## config.mk

```make
export PLATFORM = ihp-sg13g2
export DESIGN_NAME = pc_seq_unit
export DESIGN_NICKNAME = d
export VERILOG_FILES = /design/src/rtl/cpu_pkg.sv /design/src/rtl/ras_stack.sv /design/src/rtl/pc_seq_unit.sv
export SDC_FILE = /design/constraint.sdc
export NUM_CORES = 1
export LEC_CHECK = 0
export BUFFER_PORTS_ARGS = -buffer_cell sg13g2_buf_2
export CORE_MARGIN = 25
export CORE_UTILIZATION = 35
export CTS_BUF_LIST = sg13g2_buf_4 sg13g2_buf_8 sg13g2_buf_16
export DETAILED_ROUTE_END_ITERATION = 6
export GPL_TIMING_DRIVEN = 0
export SYNTH_ARGS = -nofsm -noshare
export SYNTH_HDL_FRONTEND = slang
export SYNTH_SLANG_ARGS = --single-unit
```

## constraint.sdc

```tcl
create_clock -name CLK -period 4.2 [get_ports CLK]
set_input_delay 0.63 -clock CLK [delete_from_list [all_inputs] [get_ports CLK]]
set_output_delay 0.63 -clock CLK [all_outputs]
set_load 0.005 [all_outputs]
```

## src/rtl/cpu_pkg.sv

```systemverilog
// Shared CPU definitions: next-PC mode encodings and the default instruction step.
package cpu_pkg;

   // Default byte increment per instruction.
   localparam int PC_STEP = 4;

   // Next-PC source select driven by the decoder; codes 6 and 7 fall back to sequential.
   typedef enum logic [2:0] {
      PC_SEQ  = 3'd0,
      PC_BR   = 3'd1,
      PC_JMP  = 3'd2,
      PC_CALL = 3'd3,
      PC_RET  = 3'd4,
      PC_JR   = 3'd5
   } pc_mode_e;

endpackage

```

## src/rtl/ras_stack.sv

```systemverilog
// Return-address stack: circular register array with a top pointer and occupancy count.
// A push when full overwrites the oldest entry; a pop when empty changes nothing.
module ras_stack #(
   parameter int ADDR_W    = 32,
   parameter int RAS_DEPTH = 4
) (
   input  logic              clk,
   input  logic              reset,
   input  logic              push,
   input  logic              pop,
   input  logic [ADDR_W-1:0] push_data,
   output logic [ADDR_W-1:0] top_data,
   output logic              empty,
   output logic              full,
   output logic              ovf,
   output logic              unf
);

   localparam int PTR_W = $clog2(RAS_DEPTH);
   localparam logic [PTR_W:0] DEPTH_CNT = (PTR_W+1)'(RAS_DEPTH);

   logic [ADDR_W-1:0] mem [RAS_DEPTH];
   logic [PTR_W-1:0]  ptr;
   logic [PTR_W:0]    count;
   logic [PTR_W-1:0]  wr_idx;

   // When full, the slot after the top is the oldest entry, so it is the one overwritten.
   assign wr_idx   = ptr + 1'b1;
   assign top_data = mem[ptr];
   assign empty    = (count == '0);
   assign full     = (count == DEPTH_CNT);
   assign ovf      = push & full;
   assign unf      = pop & empty;

   // Pointer and occupancy update; push and pop are never requested together.
   always_ff @(posedge clk) begin
      // NOTE: sequential state uses non-blocking assignments so every register samples pre-edge values.
      if (reset) begin
         ptr   <= '0;
         count <= '0;
      end else if (push) begin
         ptr <= wr_idx;
         if (!full) count <= count + 1'b1;
      end else if (pop && !empty) begin
         ptr   <= ptr - 1'b1;
         count <= count - 1'b1;
      end
   end

   // Entry storage write.
   always_ff @(posedge clk) begin
      // NOTE: the array is deliberately not reset; stale entries are unreachable once count is zero.
      if (push) mem[wr_idx] <= push_data;
   end

endmodule

```

## src/rtl/pc_seq_unit.sv

```systemverilog
// Program-counter sequencer: next-PC mux, sequential/relative adders, PC register,
// return-address stack and sticky RAS error flag. BUSY freezes all state.
module pc_seq_unit
   import cpu_pkg::*;
#(
   parameter int              ADDR_W    = 32,
   parameter int              STEP      = PC_STEP,
   parameter logic [ADDR_W-1:0] RESET_VEC = '0 - ADDR_W'(STEP),
   parameter int              RAS_DEPTH = 4
) (
   input  logic              CLK,
   input  logic              RESET,
   input  logic              BUSY,
   input  logic [2:0]        MODE,
   input  logic              TAKEN,
   input  logic [ADDR_W-1:0] OFFSET,
   input  logic [ADDR_W-1:0] TARGET,
   output logic [ADDR_W-1:0] PC_OUT,
   output logic              RAS_EMPTY,
   output logic              RAS_FULL,
   output logic              RAS_ERR
);

   logic [ADDR_W-1:0] seq_pc;
   logic [ADDR_W-1:0] rel_pc;
   logic [ADDR_W-1:0] next_pc;
   logic [ADDR_W-1:0] top_data;
   logic              push;
   logic              pop;
   logic              ovf;
   logic              unf;

   // Carries out of the top bit are dropped; PC arithmetic wraps.
   assign seq_pc = PC_OUT + ADDR_W'(STEP);
   assign rel_pc = seq_pc + OFFSET;

   // Next-PC selection and stack requests; requests are suppressed while memory is busy.
   always_comb begin
      // NOTE: every output gets a default first so no path leaves a value unassigned (no latch).
      next_pc = seq_pc;
      push    = 1'b0;
      pop     = 1'b0;
      case (MODE)
         PC_BR:   next_pc = TAKEN ? rel_pc : seq_pc;
         PC_JMP:  next_pc = rel_pc;
         PC_CALL: begin
            next_pc = rel_pc;
            push    = !BUSY;
         end
         PC_RET:  begin
            next_pc = RAS_EMPTY ? seq_pc : top_data;
            pop     = !BUSY;
         end
         PC_JR:   next_pc = TARGET;
         default: next_pc = seq_pc;
      endcase
   end

   ras_stack #(
      .ADDR_W    (ADDR_W),
      .RAS_DEPTH (RAS_DEPTH)
   ) u_ras (
      .clk       (CLK),
      .reset     (RESET),
      .push      (push),
      .pop       (pop),
      .push_data (seq_pc),
      .top_data  (top_data),
      .empty     (RAS_EMPTY),
      .full      (RAS_FULL),
      .ovf       (ovf),
      .unf       (unf)
   );

   // PC register and sticky error flag; reset wins over BUSY, BUSY holds everything.
   always_ff @(posedge CLK) begin
      if (RESET) begin
         PC_OUT  <= RESET_VEC;
         RAS_ERR <= 1'b0;
      end else if (!BUSY) begin
         PC_OUT  <= next_pc;
         RAS_ERR <= RAS_ERR | ovf | unf;
      end
   end

endmodule

```

Word-level counts from Yosys, hierarchy flattened. Memories as Yosys holds them, arrays and structs flattened. A register that Yosys moved wholly into a read port is not among the register bits. Index checks and enable logic that the tools add are counted. W data, S select, Z words.

Add/subtract/negate cells: 6. Equality and inequality tests: 7. Mux-type cells: 14. Bitwise gates (word level): 4. Reductions and logical operators: 7.

Operators by type and width (number): $pmux W32 S4 (1); $mux W32 (2); $add A32 B3 Y32 const B (1); $add A32 B32 Y32 (1); $eq A3 B3 Y1 const B (3); $mux W3 (3); $mux W2 (4); $eq A3 B2 Y1 const B (2); $mux W1 (4); $add A3 B1 Y3 const B (1); $eq A3 B1 Y1 const B (1); $logic_not A3 Y1 (1); $sub A3 B1 Y3 const B (1); $add A2 B1 Y2 const B (1); $and A1 B1 Y1 (2); $logic_not A1 Y1 (2); $ne A2 B2 Y1 const B (1); $or A1 B1 Y1 (2); $reduce_and A2 Y1 (1); $reduce_bool A2 Y1 (1); $reduce_or A2 Y1 (1); $sub A2 B1 Y2 const B (1); $logic_and A1 B1 Y1 (1).

Register bits: 38. RAM bits: 128. Bits of input ports: 71. Output and inout bits: 35. Logic and storage cells: 43. Memories: 1.

Memory list: u_ras.mem (depth 4, width 32, read ports 1, clocked after memory_dff 1, wr ports 1, line ras_stack.sv:22) `logic [ADDR_W-1:0] mem [RAS_DEPTH];`.

Logic depth before layout (Yosys ltp). Gate-level depths: netlist of run 1.

Depth in word-level cells: 7. Depth in mapped cells: 21. Mapped depth without buffers: 15.

By module. A second synthesis of run 1 with hierarchy kept.

Cell total of the unflattened synthesis: 1248. Area total of the unflattened synthesis: 20673.6 µm².

Modules (own cells, without submodules): ras_stack (times used 1, cells an instance 361, area an instance 10908.1 µm²); pc_seq_unit (times used 1, cells an instance 887, area an instance 9765.4 µm²).

Least setup slack after synthesis of run 1. OpenSTA, ideal clock, no wires.

Path type: input-to-reg. From: input port OFFSET[2]. To: register PC_OUT[17]. Arrival: 2.948 ns. Path slack: 1.124 ns. Stages on the path: 19. Cell sequence: buf_1 -> inv_1 -> nor3_1 -> o21ai_1 -> a22oi_1 -> buf_1 -> o21ai_1 -> a221oi_1 -> buf_1 -> nand3_1 -> a221oi_1 -> buf_1 -> a22oi_1 -> o21ai_1 -> a22oi_1 -> nor4_1 -> xnor2_1 -> a221oi_1 -> a22oi_1.

Cells in the longest elaborated chain, start to end: 3.

Ends and longest elaborated chain: start: declaration (line pc_seq_unit.sv:16) `input logic [ADDR_W-1:0] OFFSET,`; $add A32 B32 Y32 * (line pc_seq_unit.sv:35) `assign rel_pc = seq_pc + OFFSET;`; $mux W32 (line pc_seq_unit.sv:44) `PC_BR: next_pc = TAKEN ? rel_pc : seq_pc;`; $pmux W32 S4 * (line pc_seq_unit.sv:43) `case (MODE)`; end signal: assignment (line pc_seq_unit.sv:81) `PC_OUT <= next_pc;`; end: declaration (line pc_seq_unit.sv:18) `output logic [ADDR_W-1:0] PC_OUT,`.

Mark *: on every way between the ends. The rest lies on a longest branch, timed or not. A chain may end at the register's enable or synchronous reset.

Worst setup path in the final report of run 1.
From: register PC_OUT[4]. To: register PC_OUT[28].

Cells in the longest elaborated chain, start to end: 4. Elaborated cells on any way between the ends: 5. Those cells by class: add/sub: 2; mux: 3.

Ends and longest elaborated chain: $add A32 B3 Y32 * (line pc_seq_unit.sv:34) `assign seq_pc = PC_OUT + ADDR_W'(STEP);`; $add A32 B32 Y32 (line pc_seq_unit.sv:35); $mux W32 (line pc_seq_unit.sv:44); $pmux W32 S4 * (line pc_seq_unit.sv:43).

Marked as above.

==> results of run 1 <==
[sequential cells by signal, summed over array words and instances (netlist names), named ones only]
signal,count
u_ras.mem,128
PC_OUT,32
u_ras.count,3
u_ras.ptr,2
RAS_ERR,1
[what timing repair did]
| item | 4_1_cts | 5_1_grt |
|---|---|---|
| pin swaps | 2 | 1 |
| cloned | 0 | 0 |
| setup endpoints to repair | 5 | 5 |
| setup buffers | 3 | 3 |
[layout by cell type, fill, tap and decap left out, drive strengths merged]
master	n
nor2	111
dfrbpq	168
inv	53
tiehi	168
a21o	19
nand2	164
and2	20
o21ai	190
a221oi	42
mux2	11
xor2	16
nand4	32
nor2b	18
or4	1
or2	10
nor4	12
nand2b	26
mux4	32
and3	11
and4	9
a22oi	37
nor3	35
nand3	42
buf	350
a21oi	91
xnor2	65
or3	3
nand3b	2
[worst max-delay path, delay by kind of cell (launching register included)]
kind            cells  cell delay, ns
xor+xnor            2            0.40
compound gates      5            0.71
buf+inv             5            0.63
simple gates        8            1.68
flops               1            0.20
[report_power, final]
| group | switching [mW] | internal (mW) | total, mW |
|---|---|---|---|
| Clock | 0.561 | 1.14 | 1.70 |
| Combinational | 0.735 | 0.438 | 1.17 |
| Sequential | 0.0774 | 2.39 | 2.46 |
| Total | 1.37 | 3.96 | 5.34 |
[layer usage]
layer	vias up	global-route usage	wire length, um
Metal1	5537	-	-
Metal4	22	0.007217	3473
Metal3	427	0.1407	25570
Metal2	5255	0.2117	28250
Metal5	-	0.001625	445
[through the flow]
| stage | cell area (um^2) | hold slack, ns |
|---|---|---|
| 6_report | 24340 | 0.2816 |
| 5_1_grt | 24340 | 0.2970 |
| 3_3_place_gp | 22150 | 0.2710 |
| 4_1_cts | 24300 | 0.2852 |
| 3_5_place_dp | 22730 | 0.2774 |
| 2_1_floorplan | 21350 | 0.2622 |
[final timing paths]
kind	end	slack [ns]	cells past startpoint
hold / removal	u_ras.mem[3][24]	0.28	2
hold reg to reg	u_ras.mem[3][24]	0.28	2
setup / recovery	PC_OUT[28]	0.43	20
setup reg to reg	PC_OUT[28]	0.43	20
[cell type report]
class | instances | area (um^2)
tie cells | 168 | 1219
clock inverters | 8 | 43.55
multi-input cells | 999 | 10640
inverters | 45 | 244.9
fillers | 3559 | 32590
repair buffers | 174 | 1441
clock buffers | 49 | 1504
flip-flops and latches | 168 | 8230
plain buffers | 127 | 1014
[kinds of logic after synthesis]
group | after synthesis | synth area share
XOR/XNOR | 81 | 0.05839
AO/OA/AOI/OAI | 379 | 0.1891
multiplexers | 43 | 0.07047
flip-flops | 168 | 0.4088
AND/OR/NAND/NOR | 496 | 0.2104
buffers and inverters | 172 | 0.06254
other | 1 | 0.0003605
==> key figures, run 1 <==
Outcome
  – Outcome: complete, but fails checks
  – Violations in the final reports: max-fanout violations

GRT
  – Largest net degree at the start of global routing: 17
  – Global-route wire length before repair: 84,100 um
  – Initial antenna violation count: 0
  – Aggregate global-route resource usage: 0.08844
  – Vias in the first global route: between 10,000 and 15,000
  – Gr ovfl total: 0

Synth
  – Yosys top cell by area: dfrbpq_1
  – Synth Cell Area: ~20,000 um^2
  – Syn avg cell area: about 15 um^2
  – Yosys Warn Count: 1
  – Synth top area share: 0.4088
  – Seq cells post-synth: roughly 170
  – Top-count cell post-synth: o21ai_1
  – Seq/Total Area, Yosys: 0.4088
  – Most common library cells after synthesis: o21ai_1 (190), dfrbpq_1 (168), nand2_1 (164)
  – Mapped Cells: between 1,000 and 1,500
  – Ys flop type: dfrbpq_1
  – Number of distinct library cells after synthesis: 34
  – Largest cells by area after synthesis: dfrbpq_1 (41%), o21ai_1 (8.6%), mux4_1 (6.1%)

Critical path
  – Required @ worst endpoint: about 4.4 ns
  – CP Data Arrival Time: around 4 ns
  – Startpoint Class: register
  – Critical path cell sequence: buf_8, buf_1, nand4_1, buf_4, nor4_2, nand2_1, xor2_1, a221oi_1, and4_1, nand4_1, nand4_1, nand3_1, a221oi_1, buf_2, o21ai_1, buf_2, nand3_1, xnor2_1, a21oi_1, a221oi_1
  – Critical Path Start: PC_OUT[4]
  – Crit Path Max Fanout: 8
  – Worst path max stage delay: roughly 0.36 ns
  – Critical path type: reg2reg
  – Critical path endpoint category: register
  – CP max stage cell: nand4_1
  – Worst reg2reg path startpoint: PC_OUT[4]

Route
  – Vias per std cell: between 6 and 7
  – Final ANT Viol Nets: 0
  – Pre-Repair DR Iteration Count: 5
  – DR WL/cell: approximately 33 um
  – Final routed DRC violation total: 0
  – WL final: approximately 58,000 um
  – DR vias: roughly 11,000
  – Initial DRC count: just over 700

Run
  – Max Cap Viol: 0

STA
  – Slew of the pin with the lowest slew margin: approximately 0.52 ns
  – Setup violators final: 0
  – Fmax: around 0.27 GHz
  – Setup TNS: 0 ns
  – Worst rel slew slack: 0.7918
  – Pins over their fanout limit: 1
  – RSZ-0062 raised after global routing: false
  – Fin Clk Skew: a little under 0.007 ns
  – Period utilization: 0.8978
  – Setup WS post-layout: 0.4292 ns
  – Max Slew Vio Count: 0
  – Period minus WS final: 3.771 ns
  – Hold Vio Cnt, Final: 0

Floorplanning
  – Initial Utilization: 0.3537
  – CORE AREA: around 57,000 um^2
  – I/O Pins: approximately 110
  – Die ar.: between 80,000 and 90,000 um^2
  – Row count: 63
  – Tap cells: 0
  – Die H: ~290 um
  – Die X: approximately 290 um

Finish
  – Final nets: 1,803
  – P&R area growth vs syn: 20.86%
  – Layout Cells excl Fill: 1,738
  – Ant diodes: 0
  – Share of post-route cells with drive strength above 1: 0.09436
  – Core Util, Final: 0.4275

Power
  – VDD IR max: roughly 0.0032 V
  – Power Dens Cells: ~220 nW/um^2
  – Pleak: ~2100 nW
  – Total power: 5.336 mW

Clock tree
  – CTS tree: done
  – Post-cts resize count: 0
  – Clock buffer depth: 3
  – Clock transition at path regs: 0.03 ns
  – CTS Sinks: about 170
  – Worst skew pair latency: around 0.37 ns
  – Hold buffer count at cts: 0
  – Root Buffer: buf_8
  – H-tree depth: 5
  – CTS Buf Count: 49

Placement
  – HPWL Detailed: about 46,000 um
  – IO Port Bufs: just under 90
  – Setup WS pre-CTS: -0.1667 ns
  – Dpl cells: 1,675
  – Final GP Congestion: 0.4995

Min path
  – Hold Crit Class: reg2reg
  – Min-delay src: u_ras.mem[3][24]
No activity file was read; power rests on OpenSTA's default activity.
==> run 2, diff against run 1 <==
==> constraint.sdc (replaced) <==
create_clock -name CLK -period 3.4 [get_ports CLK]
set_input_delay 0.51 -clock CLK [delete_from_list [all_inputs] [get_ports CLK]]
set_output_delay 0.51 -clock CLK [all_outputs]
set_load 0.005 [all_outputs]
==> run 2 against run 1 <==
Critical endpoint is now PC_OUT[29]. Final cell count rose by 2.9%. Non-clock buffer count rose by 51. Clock skew rose by 0.0011 ns. The flow still finishes with violations (max-fanout violations). Largest cell class unchanged.
==> key figures, run 2 (synthesis gave the netlist of run 1 again) <==
Outcome
  – Outcome: complete, but fails checks
  – Violations in the final reports: max-fanout violations

Floorplanning
  – I/O Pins: 106 (unchanged)
  – Row count: 63 (unchanged)
  – Die X: 289.9 um (unchanged)
  – Tap cells: 0 (unchanged)
  – Die ar.: 84,020 um^2 (unchanged)
  – CORE AREA: 56,930 um^2 (unchanged)
  – Initial Utilization: 0.3537 (unchanged)
  – Die H: 289.9 um (unchanged)

Clock tree
  – Root Buffer: buf_8
  – Clock buffer depth: 3 (unchanged)
  – Hold buffer count at cts: 0 (unchanged)
  – CTS tree: done
  – Worst skew pair latency: 0.37 ns (about the same)
  – H-tree depth: 5 (unchanged)
  – CTS Buf Count: 49 (unchanged)
  – Clock transition at path regs: 0.03 ns (about the same)
  – CTS Sinks: 168 (unchanged)

GRT
  – Vias in the first global route: 11,170 (+0.64%)
  – Largest net degree at the start of global routing: 17 (unchanged)
  – Aggregate global-route resource usage: 0.08898 (+0.0005494)
  – Initial antenna violation count: 0 (unchanged)
  – Gr ovfl total: 0 (unchanged)
  – Global-route wire length before repair: 84,610 um (+0.62%)

Route
  – DR vias: 11,570 (+2.9%)
  – Final routed DRC violation total: 0 (unchanged)
  – Pre-Repair DR Iteration Count: 4 (-1)
  – Vias per std cell: 6.466 (about the same)
  – Final ANT Viol Nets: 0 (unchanged)
  – Initial DRC count: 766 (+6.7%)
  – WL final: 58,720 um (+1.7%)
  – DR WL/cell: 32.82 um (-1.2%)

Power
  – Total power: 6.707 mW (+26%)
  – Power Dens Cells: 269.5 nW/um^2 (+23%)
  – VDD IR max: 0.004421 V (+36%)
  – Pleak: 2119 nW (-1.3%)

Finish
  – Fill cells: 3,541 (-0.51%)
  – Multi-input gate area: 10,720 um^2 (+0.78%)
  – P&R area growth vs syn: 23.58%
  – Layout Cells excl Fill: 1,789 (+2.9%)
  – Ant diodes: 0 (unchanged)
  – Share of post-route cells with drive strength above 1: 0.1084 (+0.01408)
  – Max FFs per register: 128 (unchanged)
  – Final nets: 1,854 (+2.8%)
  – Core Util, Final: 0.4371 (+0.009625)
  – Register area: 8232 um^2 (about the same)
  – Most frequent cells in the layout: buf_1 (225), o21ai_1 (190), tiehi (168)
  – Largest register by flop count: u_ras.mem
  – Top Registers: u_ras.mem x128, PC_OUT x32, u_ras.count x3
  – Most common cell after layout, fill and taps aside: buf_1
  – Final instance area: 24,880 um^2 (+2.3%)

Placement
  – HPWL Detailed: 46,020 um (unchanged)
  – Setup WS pre-CTS: -0.9667 ns (-0.8000 ns)
  – IO Port Bufs: 88 (unchanged)
  – Final GP Congestion: 0.4995 (unchanged)
  – Placed Area: 22,730 um^2 (unchanged)
  – Dpl cells: 1,675 (unchanged)

Critical path
  – Required @ worst endpoint: 3.62 ns (-0.81 ns)
  – CP Data Arrival Time: 3.39 ns (-0.61 ns)
  – Crit Path Max Fanout: 8 (unchanged)
  – Startpoint Class: register
  – Critical path type: reg2reg
  – Critical path endpoint category: register

STA
  – Hold Vio Cnt, Final: 0 (unchanged)
  – Max Slew Vio Count: 0 (unchanged)
  – Setup TNS: 0 ns (unchanged)
  – Setup WS post-layout: 0.2377 ns (-0.1915 ns)
  – Period minus WS final: 3.162 ns (-0.6085 ns)
  – Setup violators final: 0 (unchanged)
  – Period utilization: 0.9301 (+0.03227)
  – Pins over their fanout limit: 1 (unchanged)
  – Slew of the pin with the lowest slew margin: 0.5030 ns (-0.01907 ns)
  – Fin Clk Skew: 0.007887 ns (+0.001129 ns)
  – Fmax: 0.3162 GHz (+19%)
  – WHS: 0.2813 ns (-0.0003080 ns)
  – Worst rel slew slack: 0.7994 (+0.007603)

Run
  – Max Cap Viol: 0 (unchanged)

Min path
  – Hold Crit Class: reg2reg
[run 2: layout make-up]
cell class                      count  area share
Timing Repair Buffer              226     0.07656
Multi-Input combinational cell    999      0.4309
Inverter                           45    0.009843
Buffer                            126     0.04069
Tie cell                          168     0.04900
Sequential cell                   168      0.3308
Clock buffer                       49     0.06044
Clock inverter                      8    0.001750
[run 2: repair_timing]
| item | 4_1_cts | 5_1_grt |
|---|---|---|
| resized for setup | 7 | 26 |
| setup buffers | 22 | 36 |
| endpoints found under the hold margin | 0 | 0 |
| setup endpoints to repair | 18 | 13 |
| pin swaps | 14 | 28 |
[run 2: final timing paths]
kind	cells after the start	from	slack [ns]	to
worst max-delay path	23	PC_OUT[4]	0.24	PC_OUT[29]
worst min-delay path	2	u_ras.mem[3][24]	0.28	u_ras.mem[3][24]
worst max register to register	23	PC_OUT[4]	0.24	PC_OUT[29]
worst min register to register	2	u_ras.mem[3][24]	0.28	u_ras.mem[3][24]
[run 2: power breakdown]
group          internal [mW]  switching, mW
clock network           1.40          0.702
logic                  0.609          0.947
registers               2.95         0.0949
total                   4.96           1.74
[run 2: per-layer routing]
metal	GRT usage	wire, um
Metal5	0.001625	352
Metal4	0.006511	3881
Metal3	0.1415	25970
Metal2	0.2140	28510
[run 2: critical path, cell delays in order (launching register included)]
cell	delay (ns)
dfrbpq_2	0.19
buf_8	0.07
buf_4	0.10
nand4_1	0.10
buf_4	0.12
nor4_2	0.08
buf_2	0.14
buf_8	0.10
nand4_1	0.16
xnor2_1	0.19
buf_1	0.22
nor4_1	0.11
nor3_2	0.18
nand4_1	0.20
nand3_1	0.10
a221oi_1	0.08
buf_2	0.13
o21ai_1	0.05
buf_2	0.12
nand3_1	0.16
buf_1	0.13
a21oi_2	0.09
nor3_1	0.06
a221oi_1	0.13
==> run 3, diff against run 2 <==
--- a/config.mk
+++ b/config.mk
@@ -11,6 +11,7 @@
 export CTS_BUF_LIST = sg13g2_buf_4 sg13g2_buf_8 sg13g2_buf_16
 export DETAILED_ROUTE_END_ITERATION = 6
 export GPL_TIMING_DRIVEN = 0
+export PLACE_DENSITY = 0.54
 export SYNTH_ARGS = -nofsm -noshare
 export SYNTH_HDL_FRONTEND = slang
 export SYNTH_SLANG_ARGS = --single-unit
==> run 3 against run 2 <==
The run still ends with max-fanout violations unresolved. Die area is the same. Non-clock buffer count up 8. Clock power about the same. Sequential power hardly changed. Sequential share of layout area down 0.18 points. Worst hold slack improved by 0.0034 ns. Critical path depth is 1 lower. Global-route usage grew 0.24 points. Design area increased by 0.63%. Critical endpoint is now PC_OUT[18]. Largest power group unchanged.
==> key figures, run 3 (synthesis gave the netlist of run 1 again) <==
STA
  – Max Slew Vio Count: 0 (unchanged)
  – Setup violators final: 0 (unchanged)
  – Setup WS post-layout: 0.2295 ns (-0.008170 ns)
  – Fin Clk Skew: 0.009975 ns (+0.002087 ns)
  – Slew of the pin with the lowest slew margin: 0.5337 ns (+0.03072 ns)
  – Fmax: 0.3154 GHz (-0.26%)
  – Hold Vio Cnt, Final: 0 (unchanged)
  – Setup TNS: 0 ns (unchanged)
  – Period minus WS final: 3.170 ns (+0.008170 ns)
  – Period utilization: 0.9325 (+0.002403)
  – WHS: 0.2847 ns (+0.003436 ns)
  – Pins over their fanout limit: 1 (unchanged)
  – Worst rel slew slack: 0.7871 (-0.01225)

Route
  – Initial DRC count: 744 (-2.9%)
  – DR vias: 11,240 (-2.8%)
  – Pre-Repair DR Iteration Count: 4 (unchanged)
  – Final ANT Viol Nets: 0 (unchanged)
  – Final routed DRC violation total: 0 (unchanged)
  – Vias per std cell: 6.255 (-3.3%)
  – WL final: 59,510 um (+1.3%)
  – DR WL/cell: 33.12 um (+0.90%)

Placement
  – Final GP Congestion: 0.5030 (+0.70%)
  – Setup WS pre-CTS: -1.030 ns (-0.06354 ns)
  – IO Port Bufs: 88 (unchanged)
  – Placed Area: 22,730 um^2 (unchanged)
  – Dpl cells: 1,675 (unchanged)
  – HPWL Detailed: 46,600 um (+1.3%)

GRT
  – Vias in the first global route: 11,260 (+0.79%)
  – Initial antenna violation count: 0 (unchanged)
  – Global-route wire length before repair: 86,380 um (+2.1%)
  – Largest net degree at the start of global routing: 17 (unchanged)
  – Aggregate global-route resource usage: 0.09138 (+0.002399)
  – Gr ovfl total: 0 (unchanged)

Clock tree
  – Worst skew pair latency: 0.38 ns (about the same)
  – Clock buffer depth: 3 (unchanged)
  – CTS Sinks: 168 (unchanged)
  – Root Buffer: buf_8
  – CTS tree: done
  – Clock transition at path regs: 0.03 ns (about the same)
  – H-tree depth: 5 (unchanged)
  – CTS Buf Count: 49 (unchanged)

Finish
  – Layout Cells excl Fill: 1,797 (+0.45%)
  – P&R area growth vs syn: 24.36%
  – Ant diodes: 0 (unchanged)
  – Top Registers: u_ras.mem x128, PC_OUT x32, u_ras.count x3
  – Most frequent cells in the layout: buf_1 (228), o21ai_1 (190), tiehi (168)
  – Most common cell after layout, fill and taps aside: buf_1
  – Largest register by flop count: u_ras.mem
  – Final instance area: 25,040 um^2 (+0.63%)
  – Final nets: 1,862 (+0.43%)
  – Max FFs per register: 128 (unchanged)
  – Share of post-route cells with drive strength above 1: 0.1119 (+0.003413)

Critical path
  – Critical path endpoint category: register
  – Critical path type: reg2reg
  – R2R cell count: 22 (-4.3%)
  – Required @ worst endpoint: 3.63 ns (about the same)
  – Startpoint Class: register
  – Crit Path Max Fanout: 8 (unchanged)
  – CP Data Arrival Time: 3.40 ns (about the same)

Floorplanning
  – Die X: 289.9 um (unchanged)
  – CORE AREA: 56,930 um^2 (unchanged)
  – Initial Utilization: 0.3537 (unchanged)
  – Die ar.: 84,020 um^2 (unchanged)
  – Tap cells: 0 (unchanged)
  – Die H: 289.9 um (unchanged)
  – Row count: 63 (unchanged)
  – I/O Pins: 106 (unchanged)

Power
  – Power Dens Cells: 268.7 nW/um^2 (-0.29%)
  – VDD IR max: 0.004262 V (-3.6%)
  – Pleak: 2103 nW (-0.76%)

Run
  – Max Cap Viol: 0 (unchanged)

Outcome
  – Outcome: complete, but fails checks
  – Violations in the final reports: max-fanout violations

Min path
  – Hold depth: 2 (unchanged)
  – Hold Crit Class: reg2reg
[run 3: cell types whose count changed in the layout (fill, tap and decap cells not counted), sizes merged]
cell  previous run  this run
buf            401       409
[run 3: metal layers]
metal	routed length [um]	track usage	up-vias	part of all wire
Metal5	521	0.002965	-	0.0088
Metal4	2138	0.004744	9	0.036
Metal3	27750	0.1548	287	0.47
Metal2	29100	0.2081	5293	0.49
Metal1	-	-	5651	-
[run 3: path summary, 6_finish.rpt]
path,from,to,slack (ns)
setup reg to reg,PC_OUT[3],PC_OUT[18],0.23
hold reg to reg,u_ras.mem[3][28],u_ras.mem[3][28],0.28
hold / removal,u_ras.mem[3][28],u_ras.mem[3][28],0.28
setup / recovery,PC_OUT[3],PC_OUT[18],0.23
[run 3: area by class of cell]
type / instances / area (um^2)
clock buffer: 49 / 1504
buffer: 126 / 1027
multi-input combinational: 999 / 10700
inverter: 45 / 244.9
sequential: 168 / 8237
fill: 3576 / 31880
tie: 168 / 1219
timing repair buffer: 234 / 2059
clock inverter: 8 / 43.55
[run 3: what timing repair did]
item	4_1_cts	5_1_grt
gates resized for setup	7	39
setup buffers	20	46
pin swaps	12	43
hold buffers	0	0
setup endpoints to repair	18	16
[run 3: where the power goes]
part | total (mW) | switching [mW] | internal, mW
Sequential | 3.04 | 0.0926 | 2.95
Clock | 2.09 | 0.688 | 1.40
Combinational | 1.59 | 0.953 | 0.642
[run 3: per-stage QoR]
step	total power, mW	util
2_1_floorplan	4.033	-
3_3_place_gp	4.424	0.3890
3_5_place_dp	4.479	0.3992
4_1_cts	6.612	0.4304
5_1_grt	7.014	0.4399
6_report	6.729	0.4399
[run 3: worst max-delay path, stage by stage (launching register included)]
cell,delay (ns)
dfrbpq_2,0.20
buf_8,0.08
buf_8,0.07
nand3_1,0.13
xor2_1,0.32
nand2b_1,0.14
and3_1,0.11
a22oi_1,0.09
buf_1,0.15
nand2_1,0.19
nand3_1,0.11
a221oi_1,0.11
buf_2,0.12
buf_1,0.07
buf_1,0.07
buf_1,0.06
nand3_1,0.04
and4_1,0.15
a22oi_1,0.08
nor3_1,0.25
a22oi_1,0.17
nor4_1,0.19
a221oi_1,0.11
